`src/rtl/fb_port_arbiter.sv`:
```
// rtl/fb_port_arbiter.sv - frame-buffer port arbiter: camera write FIFO sharing one BRAM port with VGA reads
module fb_port_arbiter #(
  parameter int NPIX       = 307200,
  parameter int ADDR_W     = 19,
  parameter int DATA_W     = 12,
  parameter int FIFO_DEPTH = 8
) (
  input  logic              i_clk25m,
  input  logic              i_rst_clk25m,
  input  logic              i_cam_sof,
  input  logic              i_cam_valid,
  input  logic [DATA_W-1:0] i_cam_data,
  input  logic              i_rd_en,
  input  logic [ADDR_W-1:0] i_rd_addr,
  output logic [DATA_W-1:0] o_rd_data,
  output logic              o_rd_valid,
  output logic              o_bram_en,
  output logic              o_bram_we,
  output logic [ADDR_W-1:0] o_bram_addr,
  output logic [DATA_W-1:0] o_bram_wdata,
  input  logic [DATA_W-1:0] i_bram_rdata,
  output logic              o_frame_done,
  output logic              o_overflow,
  output logic [7:0]        o_drop_cnt
);

  localparam int PTR_W = $clog2(FIFO_DEPTH);
  localparam int ENT_W = ADDR_W + DATA_W;

  typedef enum logic [1:0] {
    WAIT_SOF = 2'd0,
    CAPTURE  = 2'd1,
    DROP     = 2'd2
  } state_t;

  state_t            r_state;
  logic [ADDR_W-1:0] r_pix_cnt;
  logic [ENT_W-1:0]  r_mem [FIFO_DEPTH];
  logic [PTR_W-1:0]  r_wr_ptr;
  logic [PTR_W-1:0]  r_rd_ptr;
  logic [PTR_W:0]    r_count;
  logic              r_rd_pend;

  logic              w_full;
  logic              w_empty;
  logic              w_cap;
  logic              w_push;
  logic              w_drop;
  logic              w_pop;
  logic              w_done;
  logic [ADDR_W-1:0] w_push_addr;
  logic [1:0]        w_drop_inc;
  logic [8:0]        w_drop_sum;
  logic [ENT_W-1:0]  w_head;

  // Fullness uses the count at the start of the cycle; a same-cycle pop never frees room.
  assign w_full      = (r_count == (PTR_W+1)'(FIFO_DEPTH));
  assign w_empty     = (r_count == '0);
  assign w_cap       = (r_state == CAPTURE) && i_cam_valid;
  assign w_push      = w_cap && !w_full;
  assign w_drop      = w_cap && w_full;
  assign w_push_addr = i_cam_sof ? '0 : r_pix_cnt;
  assign w_done      = w_push && (w_push_addr == ADDR_W'(NPIX - 1));
  assign w_pop       = !i_rd_en && !w_empty;

  // An SOF mid-frame aborts the old frame; a full FIFO in the same cycle also aborts the new one.
  assign w_drop_inc  = {1'b0, (r_state == CAPTURE) && i_cam_sof} + {1'b0, w_drop};
  assign w_drop_sum  = {1'b0, o_drop_cnt} + {7'b0, w_drop_inc};

  assign w_head       = r_mem[r_rd_ptr];
  assign o_bram_en    = i_rd_en || !w_empty;
  assign o_bram_we    = w_pop;
  assign o_bram_addr  = i_rd_en ? i_rd_addr : w_head[ENT_W-1:DATA_W];
  assign o_bram_wdata = w_head[DATA_W-1:0];

  always_ff @(posedge i_clk25m) begin
    if (i_rst_clk25m) begin
      r_state      <= WAIT_SOF;
      r_pix_cnt    <= '0;
      o_frame_done <= 1'b0;
      o_overflow   <= 1'b0;
      o_drop_cnt   <= '0;
    end else begin
      o_frame_done <= w_done;
      if (w_drop) begin
        o_overflow <= 1'b1;
      end
      o_drop_cnt <= (w_drop_sum > 9'd255) ? 8'hFF : w_drop_sum[7:0];
      case (r_state)
        WAIT_SOF, DROP: begin
          if (i_cam_sof) begin
            r_state   <= CAPTURE;
            r_pix_cnt <= '0;
          end
        end
        CAPTURE: begin
          if (w_drop) begin
            r_state <= DROP;
          end else if (w_done) begin
            r_state   <= WAIT_SOF;
            r_pix_cnt <= '0;
          end else if (w_push) begin
            r_pix_cnt <= w_push_addr + ADDR_W'(1);
          end else if (i_cam_sof) begin
            r_pix_cnt <= '0;
          end
        end
        default: begin
          r_state   <= WAIT_SOF;
          r_pix_cnt <= '0;
        end
      endcase
    end
  end

  // Storage is cleared on reset so the idle BRAM address/data outputs read as zero.
  always_ff @(posedge i_clk25m) begin
    if (i_rst_clk25m) begin
      for (int i = 0; i < FIFO_DEPTH; i++) begin
        r_mem[i] <= '0;
      end
      r_wr_ptr <= '0;
      r_rd_ptr <= '0;
      r_count  <= '0;
    end else begin
      if (w_push) begin
        r_mem[r_wr_ptr] <= {w_push_addr, i_cam_data};
        r_wr_ptr        <= r_wr_ptr + PTR_W'(1);
      end
      if (w_pop) begin
        r_rd_ptr <= r_rd_ptr + PTR_W'(1);
      end
      case ({w_push, w_pop})
        2'b10:   r_count <= r_count + (PTR_W+1)'(1);
        2'b01:   r_count <= r_count - (PTR_W+1)'(1);
        default: r_count <= r_count;
      endcase
    end
  end

  always_ff @(posedge i_clk25m) begin
    if (i_rst_clk25m) begin
      r_rd_pend  <= 1'b0;
      o_rd_valid <= 1'b0;
      o_rd_data  <= '0;
    end else begin
      r_rd_pend  <= i_rd_en;
      o_rd_valid <= r_rd_pend;
      if (r_rd_pend) begin
        o_rd_data <= i_bram_rdata;
      end
    end
  end

endmodule
```
`config.mk`:
```
export PLATFORM = ihp-sg13g2
export DESIGN_NAME = fb_port_arbiter
export DESIGN_NICKNAME = d
export VERILOG_FILES = /design/src/rtl/fb_port_arbiter.sv
export SDC_FILE = /design/constraint.sdc
export NUM_CORES = 1
export LEC_CHECK = 0
export ABC_CLOCK_PERIOD_IN_PS = 1290
export BUFFER_PORTS_ARGS = -buffer_cell sg13g2_buf_2
export CAP_MARGIN = 10
export CORE_ASPECT_RATIO = 1.5
export CORE_MARGIN = 22
export CORE_UTILIZATION = 50
export CTS_CLUSTER_SIZE = 8
export DETAILED_ROUTE_END_ITERATION = 12
export PLACE_DENSITY = 0.73
export SYNTH_ARGS = -nofsm -noshare
export SYNTH_HDL_FRONTEND = slang
export SYNTH_SLANG_ARGS = --single-unit
```
`constraint.sdc`:
```
create_clock -name i_clk25m -period 1.29 [get_ports i_clk25m]
set_input_delay 0.258 -clock i_clk25m [delete_from_list [all_inputs] [get_ports i_clk25m]]
set_output_delay 0.258 -clock i_clk25m [all_outputs]
set_load 0.1 [all_outputs]
```
After elaboration in Yosys (flattened, before gate mapping)
Memory sizes are Yosys's and may differ from the RTL's. A register that Yosys moved wholly into a read port is not among the register bits.
Cells that the tools add are included.
{ "totals": {"reg_bits": 55, "memories": 1, "ramBits": 248, "output_inout_bits": 56} }
{ "op_classes": {"order_cmp": 1, "n_addsub": 7, "eq_ne": 9, "reduce_logical": 16, "n_mux": 22} }
{ "memory_table": {"columns": ["memory", "words", "word_bits", "rd", "rd_clocked_by_memory_dff", "write_ports", "line_no", "source"], "rows": [
  ["r_mem", 8, 31, 1, 1, 8, "38", "logic [ENT_W-1:0] r_mem [FIFO_DEPTH];"]
]} }
{ "op_table": {"columns": ["op", "count"], "rows": [
  ["$mux W19", 5],
  ["$pmux W19 S2", 1],
  ["$mux W31", 1],
  ["$reduce_or A31 Y1", 1],
  ["$add A19 B1 Y19 const B", 1],
  ["$eq A19 B19 Y1 const B", 1],
  ["$add A8 B2 Y9", 1],
  ["$gt A9 B8 Y1 const B", 1],
  ["$mux W3", 3],
  ["$mux W8", 1],
  ["$pmux W4 S2", 1],
  ["$add A3 B1 Y3 const B", 2],
  ["$logic_and A1 B1 Y1", 6],
  ["$mux W1", 6],
  ["$mux W2", 3],
  ["$add A4 B1 Y4 const B", 1],
  ["$eq A2 B1 Y1 const B", 2],
  ["$eq A2 B2 Y1 const B", 2],
  ["$eq A4 B4 Y1 const B", 1],
  ["$logic_not A4 Y1", 1],
  ["$ne A2 B2 Y1 const B", 2],
  ["$pmux W2 S2", 1],
  ["$sub A4 B1 Y4 const B", 1],
  ["$logic_not A1 Y1", 3],
  ["7 further kinds", 7]
]} }

Longest topological paths before layout
Gate-level depths: netlist of the first run.
{ "logic_depth": {"depth_word": 8, "mapped_depth": 10} }

Worst setup path after synthesis of the first run
OpenSTA, ideal clock, no wires.
{ "synth_path": {"path_kind": "register to output", "from": "reg with a tool-made name", "to": "out o_bram_addr[12]", "path_stages_with_launch": 7, "required_time_ns": 1.032, "setup_slack_ns": -0.601, "arrival_ns": 1.633, "path_buffers": 3, "cell_sequence": "dfrbpq_1 > buf_2 > buf_2 > buf_2 > mux4_1 > a21oi_1 > o21ai_1"} }
{ "synth_lines": {"columns": ["item", "line_no", "source"], "rows": [
  ["end, declared", "19", "output logic [ADDR_W-1:0] o_bram_addr,"]
]} }

==> results of run 1 <==
## area by class of cell
class,instances,area [µm²]
inverters,26,142
flip-flops and latches,306,15000
clock buffers,50,2270
repair buffers,461,8380
fillers,2241,17000
multi-input cells,968,11800
tie cells,306,2220
## cell usage after synthesis, drive strengths merged
master  count  area [µm²]
dfrbpq    306       15000
o21ai     199        1810
buf       179        2170
nand3     166        1510
nor2b     105         953
nand2     103         748
mux2       89        1610
mux4       62        2360
a21oi      58         543
nand2b     37         347
nor2       28         203
inv        26         142
a22oi      18         195
nand4      18         196
nor3       17         161
and2       14         127
nor4       10         142
a21o        6        76.2
and4        6        87.1
or2         6        54.4
xnor2       5        72.6
xor2        5        72.6
a221oi      4        58.1
nand3b      4        50.8
or3         4        50.8
and3        3        38.1
or4         1        14.5
tiehi       1        7.26
## through the flow
stage               total power [mW]  setup WS [ps]
CTS                             24.3           -382
global placement                15.7           -173
global route                    25.1           -490
finish                          24.6           -399
detailed placement              15.7           -206
floorplan                       14.9           -390
## worst max-delay path: cells and delay by family (launching register included)
kind                   cells  cell delay, ps
multiplexers               1             230
flip-flops                 1             200
buffers and inverters      2             280
AND/OR/NAND/NOR            1             140
AO/OA/AOI/OAI              2             310
## worst min path at each step
stage / slack (ps) / endpoint / startpoint / cells past startpoint
after floorplan: 260 / r_mem[3][12] / r_mem[3][12] / 2
after global placement: 270 / r_mem[3][14] / r_mem[3][14] / 2
after detailed placement: 280 / r_mem[3][20] / r_mem[3][20] / 2
after CTS: 130 / o_rd_data[10] / i_bram_rdata[10] / 3
after global routing: 140 / o_rd_data[2] / i_bram_rdata[2] / 3
final: 170 / o_rd_data[2] / i_bram_rdata[2] / 3
## registers in the layout, summed over array words and instances, names as in the netlist, 2 cells and up, named ones only
signal and cells:
o_drop_cnt 8, r_rd_ptr 3, r_mem 248, r_count 4, o_rd_data 12, r_pix_cnt 19, r_wr_ptr 3, r_state 2
## logic make-up (layout without fill, tap and decap cells)
kind of cell,after synthesis,after routing
other,1,306
buffers and inverters,205,537
and+or+nand+nor,522,522
DFF,306,306
muxes,151,151
xor gates and xnor gates,10,10
AOI/OAI and AO/OA,285,285
## cells in the final DEF, fill, tap and decap left out, types with 71 or more instances in the layout
| master | n |
|---|---|
| nor2b_1 | 92 |
| buf_2 | 130 |
| nand2_1 | 71 |
| nand3_1 | 166 |
| dfrbpq_1 | 299 |
| buf_16 | 140 |
| buf_8 | 77 |
| o21ai_1 | 199 |
| mux2_1 | 77 |
| tiehi | 306 |
| buf_1 | 148 |
## power by group through the flow
stage	logic, mW	registers (mW)	clock network (mW)
CTS	2.75	13.1	8.50
floorplan	1.65	13.2	0
detailed placement	2.52	13.2	0
global placement	2.49	13.2	0
global route	3.18	13.1	8.86
finish	3.04	13.1	8.51
## routing by layer
layer / routed length, µm / share of wire / track usage / vias up
Metal5: 5 / 0.000075 / 0 / -
Metal4: 5330 / 0.080 / 0.00549 / 6
Metal3: 22800 / 0.34 / 0.125 / 634
Metal2: 38100 / 0.58 / 0.275 / 6380
Metal1: - / - / - / 6507
## what timing repair did
| item | in CTS | in global routing |
|---|---|---|
| pin swaps | 67 | 101 |
| setup buffers | 26 | 38 |
| gates resized for setup | 130 | 155 |
| endpoints found under the setup margin | 274 | 309 |
==> flow_metrics.env, run 1 <==
export IMPL_combPwrFrac=0.123
export IMPL_syn_avg_cell_area_um2=19.4
export IMPL_placedInstanceArea_um2=34500
export IMPL_ios=104
export IMPL_clkPwrFrac=0.345
export IMPL_ctsHoldBuffers=0
export IMPL_core_area_um2=56900
export IMPL_path_class="flip-flop to output port"
export IMPL_final_cell_area_um2=39900
export IMPL_drive_gt1_frac=0.222
export IMPL_insertion_delay_ps=270
export IMPL_die_h_um=338
export IMPL_route_vias_total=13500
export IMPL_utilization=0.701
export IMPL_synth_warnings=1
export IMPL_port_buffers=103
export IMPL_post_dp_hpwl_um=43800
export IMPL_synth_area_um2=28800
export IMPL_worst_path_max_delay_cell="mux4_1"
export IMPL_antenna_found_initial=0
export IMPL_yosys_cell_types_count=36
export IMPL_power_density_nw_per_um2=618
export IMPL_place_gp_congestion=0.516
export IMPL_crit_fanout=8
export IMPL_setup_viol=279
export IMPL_wl_um=66300
export IMPL_layoutNonFillerInstCount=2117
export IMPL_synth_comb_area_leader="simple AND/OR/NAND/NOR gates"
export IMPL_vdd_drop_max_uv=7310
export IMPL_rows=77
export IMPL_grt_pass1_wl_um=92100
export IMPL_grt_pass1_vias=12900
export IMPL_synth_mux_area_frac=0.138
export IMPL_ys_ff_latch=306
export IMPL_die_w_um=240
export IMPL_wl_per_cell_um=31.3
export IMPL_layout_area_overhead_vs_synth_pct=38.5
export IMPL_synth_compound_area_share=0.0930
export IMPL_grt_max_degree=9
export IMPL_htree_levels=3
export IMPL_syn_inst=1480
export IMPL_worst_hold_slack_ps=171
export IMPL_worstMarginPinSlew_ps=269
export IMPL_overflow=0
export IMPL_synth_simple_area_share=0.163
export IMPL_max_freq_mhz=592
export IMPL_reg2regPathDepth=8
export IMPL_power_switching_mw=4.37
export IMPL_cts_sinks=306
export IMPL_clockRootBuffer="buf_16"
export IMPL_hold_viol_final=0
export IMPL_placedCellCount=2010
export IMPL_period_share=1.31
export IMPL_path_cells="buf_4 -> mux4_1 -> nor2b_1 -> a21oi_1 -> o21ai_1 -> buf_16"
export IMPL_fin_skew_ps=6.81
export IMPL_required_ps=1030
export IMPL_synth_seq_area_share=0.521
export IMPL_rsz0062_at_grt="yes"
export IMPL_dieArea_um2=81100
export IMPL_cp_end_kind="output port"
export IMPL_drv_fanout=0
export IMPL_p_seq_frac=0.531
export IMPL_fin_crit_ps=1690
export IMPL_clockBufferDepth=3
export IMPL_tns_ps=-22810
export IMPL_track_usage=0.0968
export IMPL_dr_first_iter_drc_count=1113
export IMPL_worst_hold_path_type="primary input to flip-flop"
export IMPL_initial_core_util=0.506
export IMPL_setup_slack_ps=-399
export IMPL_max_cap_violations=0
export IMPL_tap_cells=0
export IMPL_ant_nets=0
export IMPL_status="finished, violations left"
export IMPL_tritoncts="done"
export IMPL_synthXorXnorAreaFrac=0.00504
export IMPL_p_int_mw=20.3
export IMPL_max_slew_margin=0.893
export IMPL_cts_buffers=48
export IMPL_reg2reg_to="r_mem[7][27]"
export IMPL_swShare=0.177
export IMPL_reg2reg_from="r_state[1]"
export IMPL_violations="setup timing"
export IMPL_clkTransAtPathRegs_ps=20
export IMPL_slowest_delay_ps=230
export IMPL_crit_path_end="o_bram_addr[11]"
export IMPL_detail_route_first_pass_iterations=5
export IMPL_drv_slew=0
export IMPL_start_kind="flip-flop"
export IMPL_via_per_inst=6.39
export IMPL_route_detailed_drc=0
export IMPL_leakage_nw=1470
export IMPL_diodes=0
export IMPL_fin_nets=2165
export IMPL_rrSetupSlack_ps=-180
export IMPL_worstPathArrival_ps=1430
Power figures use the tool's default switching activity.
==> inputs of run 2 (changes only) <==
--- a/config.mk
+++ b/config.mk
@@ -8,12 +8,16 @@
 export ABC_CLOCK_PERIOD_IN_PS = 1290
 export BUFFER_PORTS_ARGS = -buffer_cell sg13g2_buf_2
 export CAP_MARGIN = 10
+export CELL_PAD_IN_SITES_DETAIL_PLACEMENT = 0
+export CELL_PAD_IN_SITES_GLOBAL_PLACEMENT = 1
 export CORE_ASPECT_RATIO = 1.5
 export CORE_MARGIN = 22
-export CORE_UTILIZATION = 50
+export CORE_UTILIZATION = 45
 export CTS_CLUSTER_SIZE = 8
 export DETAILED_ROUTE_END_ITERATION = 12
-export PLACE_DENSITY = 0.73
+export HOLD_SLACK_MARGIN = 0.02
+export PLACE_DENSITY_LB_ADDON = 0.1
+export SETUP_SLACK_MARGIN = 0.15
 export SYNTH_ARGS = -nofsm -noshare
 export SYNTH_HDL_FRONTEND = slang
 export SYNTH_SLANG_ARGS = --single-unit
==> run 2 against run 1 <==
  * The flow still finishes with violations (setup timing)
  * Highest routed layer unchanged
  * Cell count up 1.7%
  * Sequential cell count unchanged
  * Critical endpoint is now o_bram_addr[13]
  * Clock skew down 0.92 ps
==> flow_metrics.env, run 2 (synthesis gave the netlist of run 1 again) <==
export IMPL_wl_metal2_um=35600
export IMPL_tap_cells=0
export IMPL_grt_pass1_wl_um=92800
export IMPL_worstPathArrival_ps=1430
export IMPL_drv_slew=0
export IMPL_clockRootBuffer="buf_16"
export IMPL_wl_um=61300
export IMPL_ios=104
export IMPL_start_kind="flip-flop"
export IMPL_hold_viol_final=0
export IMPL_tritoncts="done"
export IMPL_via_per_inst=5.83
export IMPL_routed_wl_metal4_um=1370
export IMPL_die_w_um=251
export IMPL_top_layer_used="Metal5"
export IMPL_grt_max_degree=9
export IMPL_top_regs="r_mem: 248 flops, r_pix_cnt: 19 flops, o_rd_data: 12 flops"
export IMPL_wl_per_cell_um=28.5
export IMPL_post_dp_hpwl_um=44600
export IMPL_required_ps=1030
export IMPL_worst_hold_slack_ps=166
export IMPL_port_buffers=103
export IMPL_route_vias_total=12600
export IMPL_ant_nets=0
export IMPL_largest_reg_flops=248
export IMPL_crit_fanout=7
export IMPL_clockBufferDepth=3
export IMPL_diodes=0
export IMPL_rsz0062_at_grt="yes"
export IMPL_clkPwrFrac=0.346
export IMPL_mostFrequentLayoutCells="306 x tiehi, 291 x dfrbpq_1, 199 x o21ai_1"
export IMPL_path_class="flip-flop to output port"
export IMPL_worst_hold_path_type="primary input to flip-flop"
export IMPL_worstMarginPinSlew_ps=274
export IMPL_max_freq_mhz=594
export IMPL_rows=81
export IMPL_drive_gt1_frac=0.248
export IMPL_core_area_um2=63200
export IMPL_fin_crit_ps=1680
export IMPL_dr_wl_metal3_um=24300
export IMPL_final_common_cell="tiehi"
export IMPL_period_share=1.31
export IMPL_route_detailed_drc=0
export IMPL_antenna_found_initial=1
export IMPL_htree_levels=3
export IMPL_max_cap_violations=0
export IMPL_status="finished, violations left"
export IMPL_power_density_nw_per_um2=598
export IMPL_place_gp_congestion=0.498
export IMPL_leakage_nw=1770
export IMPL_fin_skew_ps=5.88
export IMPL_p_int_mw=20.3
export IMPL_top_register="r_mem"
export IMPL_layoutNonFillerInstCount=2153
export IMPL_detail_route_first_pass_iterations=5
export IMPL_cp_end_kind="output port"
export IMPL_die_h_um=354
export IMPL_setup_viol=147
export IMPL_violations="setup timing"
export IMPL_swShare=0.177
export IMPL_drv_fanout=0
export IMPL_cts_sinks=306
export IMPL_p_seq_frac=0.531
export IMPL_dr_first_iter_drc_count=591
export IMPL_layout_area_overhead_vs_synth_pct=43.3
export IMPL_setup_slack_ps=-394
export IMPL_track_usage=0.0900
export IMPL_cts_buffers=48
export IMPL_fin_nets=2201
export IMPL_power_switching_mw=4.37
export IMPL_combPwrFrac=0.123
export IMPL_place_ws_ps=-185
export IMPL_utilization=0.653
export IMPL_grt_pass1_vias=12900
export IMPL_vdd_drop_max_uv=12900
export IMPL_insertion_delay_ps=270
export IMPL_overflow=0
export IMPL_max_slew_margin=0.891
export IMPL_placedCellCount=2020
export IMPL_clkTransAtPathRegs_ps=20
export IMPL_dieArea_um2=88600
export IMPL_initial_core_util=0.455
[run 2: per-stage QoR]
stage          instance area (µm²)  setup TNS, ps  power, mW
2_1_floorplan                32000          -7810       14.9
3_3_place_gp                 34700         -16300       15.7
3_5_place_dp                 34700         -21110       15.7
4_1_cts                      40400         -11540       24.6
5_1_grt                      41300         -28650       25.2
6_report                     41300         -12620       24.6
[run 2: layout make-up]
class                           count  area (µm²)
Fill cell                        2901       21900
Inverter                           26         142
Multi-Input combinational cell    968       11900
Timing Repair Buffer              497        9670
Sequential cell                   306       15000
Tie cell                          306        2220
Clock buffer                       50        2270
[run 2: worst max-delay path, stage by stage (launching register included)]
cell	delay, ps
dfrbpq_2	200
buf_16	90
buf_8	70
mux4_1	190
nor2b_1	100
a21oi_1	50
buf_2	100
o21ai_1	210
buf_16	150
[run 2: power by group through the flow]
| stage | Sequential, mW | Combinational [mW] | Clock, mW |
|---|---|---|---|
| detailed placement | 13.2 | 2.56 | 0 |
| finish | 13.1 | 3.03 | 8.53 |
| global route | 13.1 | 3.20 | 8.95 |
| floorplan | 13.2 | 1.71 | 0 |
| CTS | 13.1 | 2.92 | 8.62 |
| global placement | 13.2 | 2.55 | 0 |
[run 2: repair_timing]
action | in CTS | in global routing
setup buffers | 65 | 18
endpoints found under the setup margin | 305 | 322
resized for setup | 284 | 78
pin swaps | 99 | 54
gates cloned | 0 | 0
hold endpoints to repair | 0 | 0
hold buffers | 0 | 0
[run 2: path summary, 6_finish.rpt]
kind                         from               to  slack (ps)  cells after the start
setup / recovery        flip-flop  o_bram_addr[13]        -390                      8
setup reg to reg       r_count[2]     r_mem[5][26]         -90                     10
hold / removal    i_bram_rdata[4]     o_rd_data[4]         170                      3
hold reg to reg      r_mem[3][16]     r_mem[3][16]         290                      2
[run 2: per-layer routing]
layer	track usage	vias up
Metal1	-	6594
Metal2	0.240	5753
Metal3	0.131	208
Metal4	0.000487	4
Metal5	0	-
==> inputs of run 3 (changes only) <==
--- a/config.mk
+++ b/config.mk
@@ -6,15 +6,15 @@
 export NUM_CORES = 1
 export LEC_CHECK = 0
 export ABC_CLOCK_PERIOD_IN_PS = 1290
-export BUFFER_PORTS_ARGS = -buffer_cell sg13g2_buf_2
 export CAP_MARGIN = 10
 export CELL_PAD_IN_SITES_DETAIL_PLACEMENT = 0
 export CELL_PAD_IN_SITES_GLOBAL_PLACEMENT = 1
 export CORE_ASPECT_RATIO = 1.5
 export CORE_MARGIN = 22
-export CORE_UTILIZATION = 45
+export CORE_UTILIZATION = 47
 export CTS_CLUSTER_SIZE = 8
 export DETAILED_ROUTE_END_ITERATION = 12
+export DONT_BUFFER_PORTS = 1
 export HOLD_SLACK_MARGIN = 0.02
 export PLACE_DENSITY_LB_ADDON = 0.1
 export SETUP_SLACK_MARGIN = 0.15
==> run 3 against run 2 <==
  * The flow still finishes with violations (setup timing)
  * Clock power about the same
  * Critical path depth decreased by 1
  * Sequential share of layout area increased by 1.6 points
  * Power decreased by 0.84%
  * Setup slack improved by 120 ps
  * Clock-buffer cell count unchanged
  * Non-clock buffer count decreased by 117
  * Die area decreased by 3.6%
  * Maximum frequency increased by 7.9%
  * Global-route usage decreased by 0.22 points
  * Sequential cell count unchanged
  * Wire length decreased by 4.8%
  * Critical path type unchanged
  * Largest power group unchanged
==> flow_metrics.env, run 3 (synthesis gave the netlist of run 1 again) <==
export IMPL_max_cap_violations=0
export IMPL_top_regs="r_mem: 248 flops, r_pix_cnt: 19 flops, o_rd_data: 12 flops"
export IMPL_rsz0062_at_grt="yes"
export IMPL_antenna_found_initial=0
export IMPL_critPathMostFrequentCell="buf_8"
export IMPL_cts_buffers=48
export IMPL_path_depth=7
export IMPL_path_delay_family="buffers and inverters"
export IMPL_top_register="r_mem"
export IMPL_post_dp_hpwl_um=41400
export IMPL_dieArea_um2=85400
export IMPL_track_usage=0.0877
export IMPL_min_delay_path_depth=1
export IMPL_port_buffers=0
export IMPL_finalPower_mw=24.4
export IMPL_tritoncts="done"
export IMPL_ctsHoldBuffers=0
export IMPL_dr_first_iter_drc_count=583
export IMPL_start_kind="flip-flop"
export IMPL_ios=104
export IMPL_reg2regPathDepth=10
export IMPL_route_detailed_drc=0
export IMPL_wl_um=58400
export IMPL_leakage_nw=1700
export IMPL_period_share=1.21
export IMPL_die_h_um=347
export IMPL_setup_viol=218
export IMPL_largest_reg_flops=248
export IMPL_htree_levels=3
export IMPL_grt_pass1_wl_um=87700
export IMPL_core_area_um2=61000
export IMPL_die_w_um=246
export IMPL_diodes=0
export IMPL_grt_max_degree=126
export IMPL_rrSetupSlack_ps=-130
export IMPL_place_gp_congestion=0.496
export IMPL_path_cells="buf_8 -> mux4_1 -> nor2b_2 -> a21oi_2 -> buf_8 -> o21ai_1 -> buf_8"
export IMPL_worst_path_max_delay_cell="mux4_1"
export IMPL_fin_crit_ps=1560
export IMPL_drive_gt1_frac=0.210
export IMPL_path_class="flip-flop to output port"
export IMPL_max_slew_margin=0.822
export IMPL_vdd_drop_max_uv=9980
export IMPL_cp_end_kind="output port"
export IMPL_clkTransAtPathRegs_ps=20
export IMPL_layout_area_overhead_vs_synth_pct=37.1
export IMPL_violations="setup timing"
export IMPL_fin_nets=2084
export IMPL_drv_fanout=0
export IMPL_fillCellCount=2844
export IMPL_ant_nets=0
export IMPL_via_per_inst=5.88
export IMPL_detail_route_first_pass_iterations=4
export IMPL_drv_slew=0
export IMPL_insertion_delay_ps=270
export IMPL_status="finished, violations left"
export IMPL_worst_hold_path_type="primary input to flip-flop"
export IMPL_overflow=0
export IMPL_setup_slack_ps=-271
export IMPL_clockRootBuffer="buf_16"
export IMPL_fin_skew_ps=5.99
export IMPL_required_ps=1030
export IMPL_max_freq_mhz=641
export IMPL_tns_ps=-15110
export IMPL_final_common_cell="tiehi"
export IMPL_grt_pass1_vias=12300
export IMPL_mostFrequentLayoutCells="306 x tiehi, 291 x dfrbpq_1, 199 x o21ai_1"
export IMPL_wl_per_cell_um=28.7
export IMPL_cts_sinks=306
export IMPL_rows=80
export IMPL_worst_hold_slack_ps=48.7
export IMPL_worstMarginPinSlew_ps=446
export IMPL_slowest_delay_ps=220
export IMPL_crit_buf_inv=3
export IMPL_power_density_nw_per_um2=619
export IMPL_clockBufferDepth=3
export IMPL_hold_viol_final=0
export IMPL_worstPathArrival_ps=1300
export IMPL_route_vias_total=12000
export IMPL_initial_core_util=0.472
export IMPL_tap_cells=0
export IMPL_crit_fanout=5
## run 3: changes by cell type in the layout (fill, tap and decap cells not counted), sizes merged
cell	change
buf	-117
## run 3: where the power goes
group          total, mW  internal [mW]  switching, mW
combinational       2.80           1.52           1.28
sequential          13.1           13.0         0.0729
clock               8.53           5.64           2.90
## run 3: layout make-up
| type | count | area (µm²) | area share |
|---|---|---|---|
| clock buffers | 50 | 2270 | 0.0575 |
| multi-input cells | 968 | 11900 | 0.301 |
| tie cells | 306 | 2220 | 0.0563 |
| repair buffers | 380 | 7930 | 0.201 |
| flip-flops and latches | 306 | 15000 | 0.380 |
| inverters | 26 | 142 | 0.00359 |
## run 3: metal layers
layer / wire length (µm) / vias to the layer above / GRT usage / share of wire
Metal1: - / 6334 / - / -
Metal2: 35700 / 5474 / 0.247 / 0.61
Metal3: 21500 / 166 / 0.117 / 0.37
Metal4: 1200 / 0 / 0.00187 / 0.021
Metal5: 0 / - / 0 / 0
## run 3: timing repair
action	CTS	global route
setup buffers	63	36
pin swaps	102	50
setup endpoints to repair	317	321
resized for setup	284	68
## run 3: through the flow
stage	setup slack (ps)	instances	util	instance area [µm²]
floorplan	-390	1785	-	32000
global placement	-144	1887	0.540	32900
detailed placement	-196	1887	0.540	32900
CTS	-322	2000	0.631	38500
global route	-383	2036	0.648	39500
finish	-271	2036	0.648	39500
## run 3: path summary, 6_finish.rpt
check,start,endpoint
hold / removal,i_rst_clk25m,o_rd_data[11]
hold reg to reg,r_mem[3][18],r_mem[3][18]
setup reg to reg,r_state[1],r_mem[6][10]
setup / recovery,flip-flop,o_bram_addr[9]
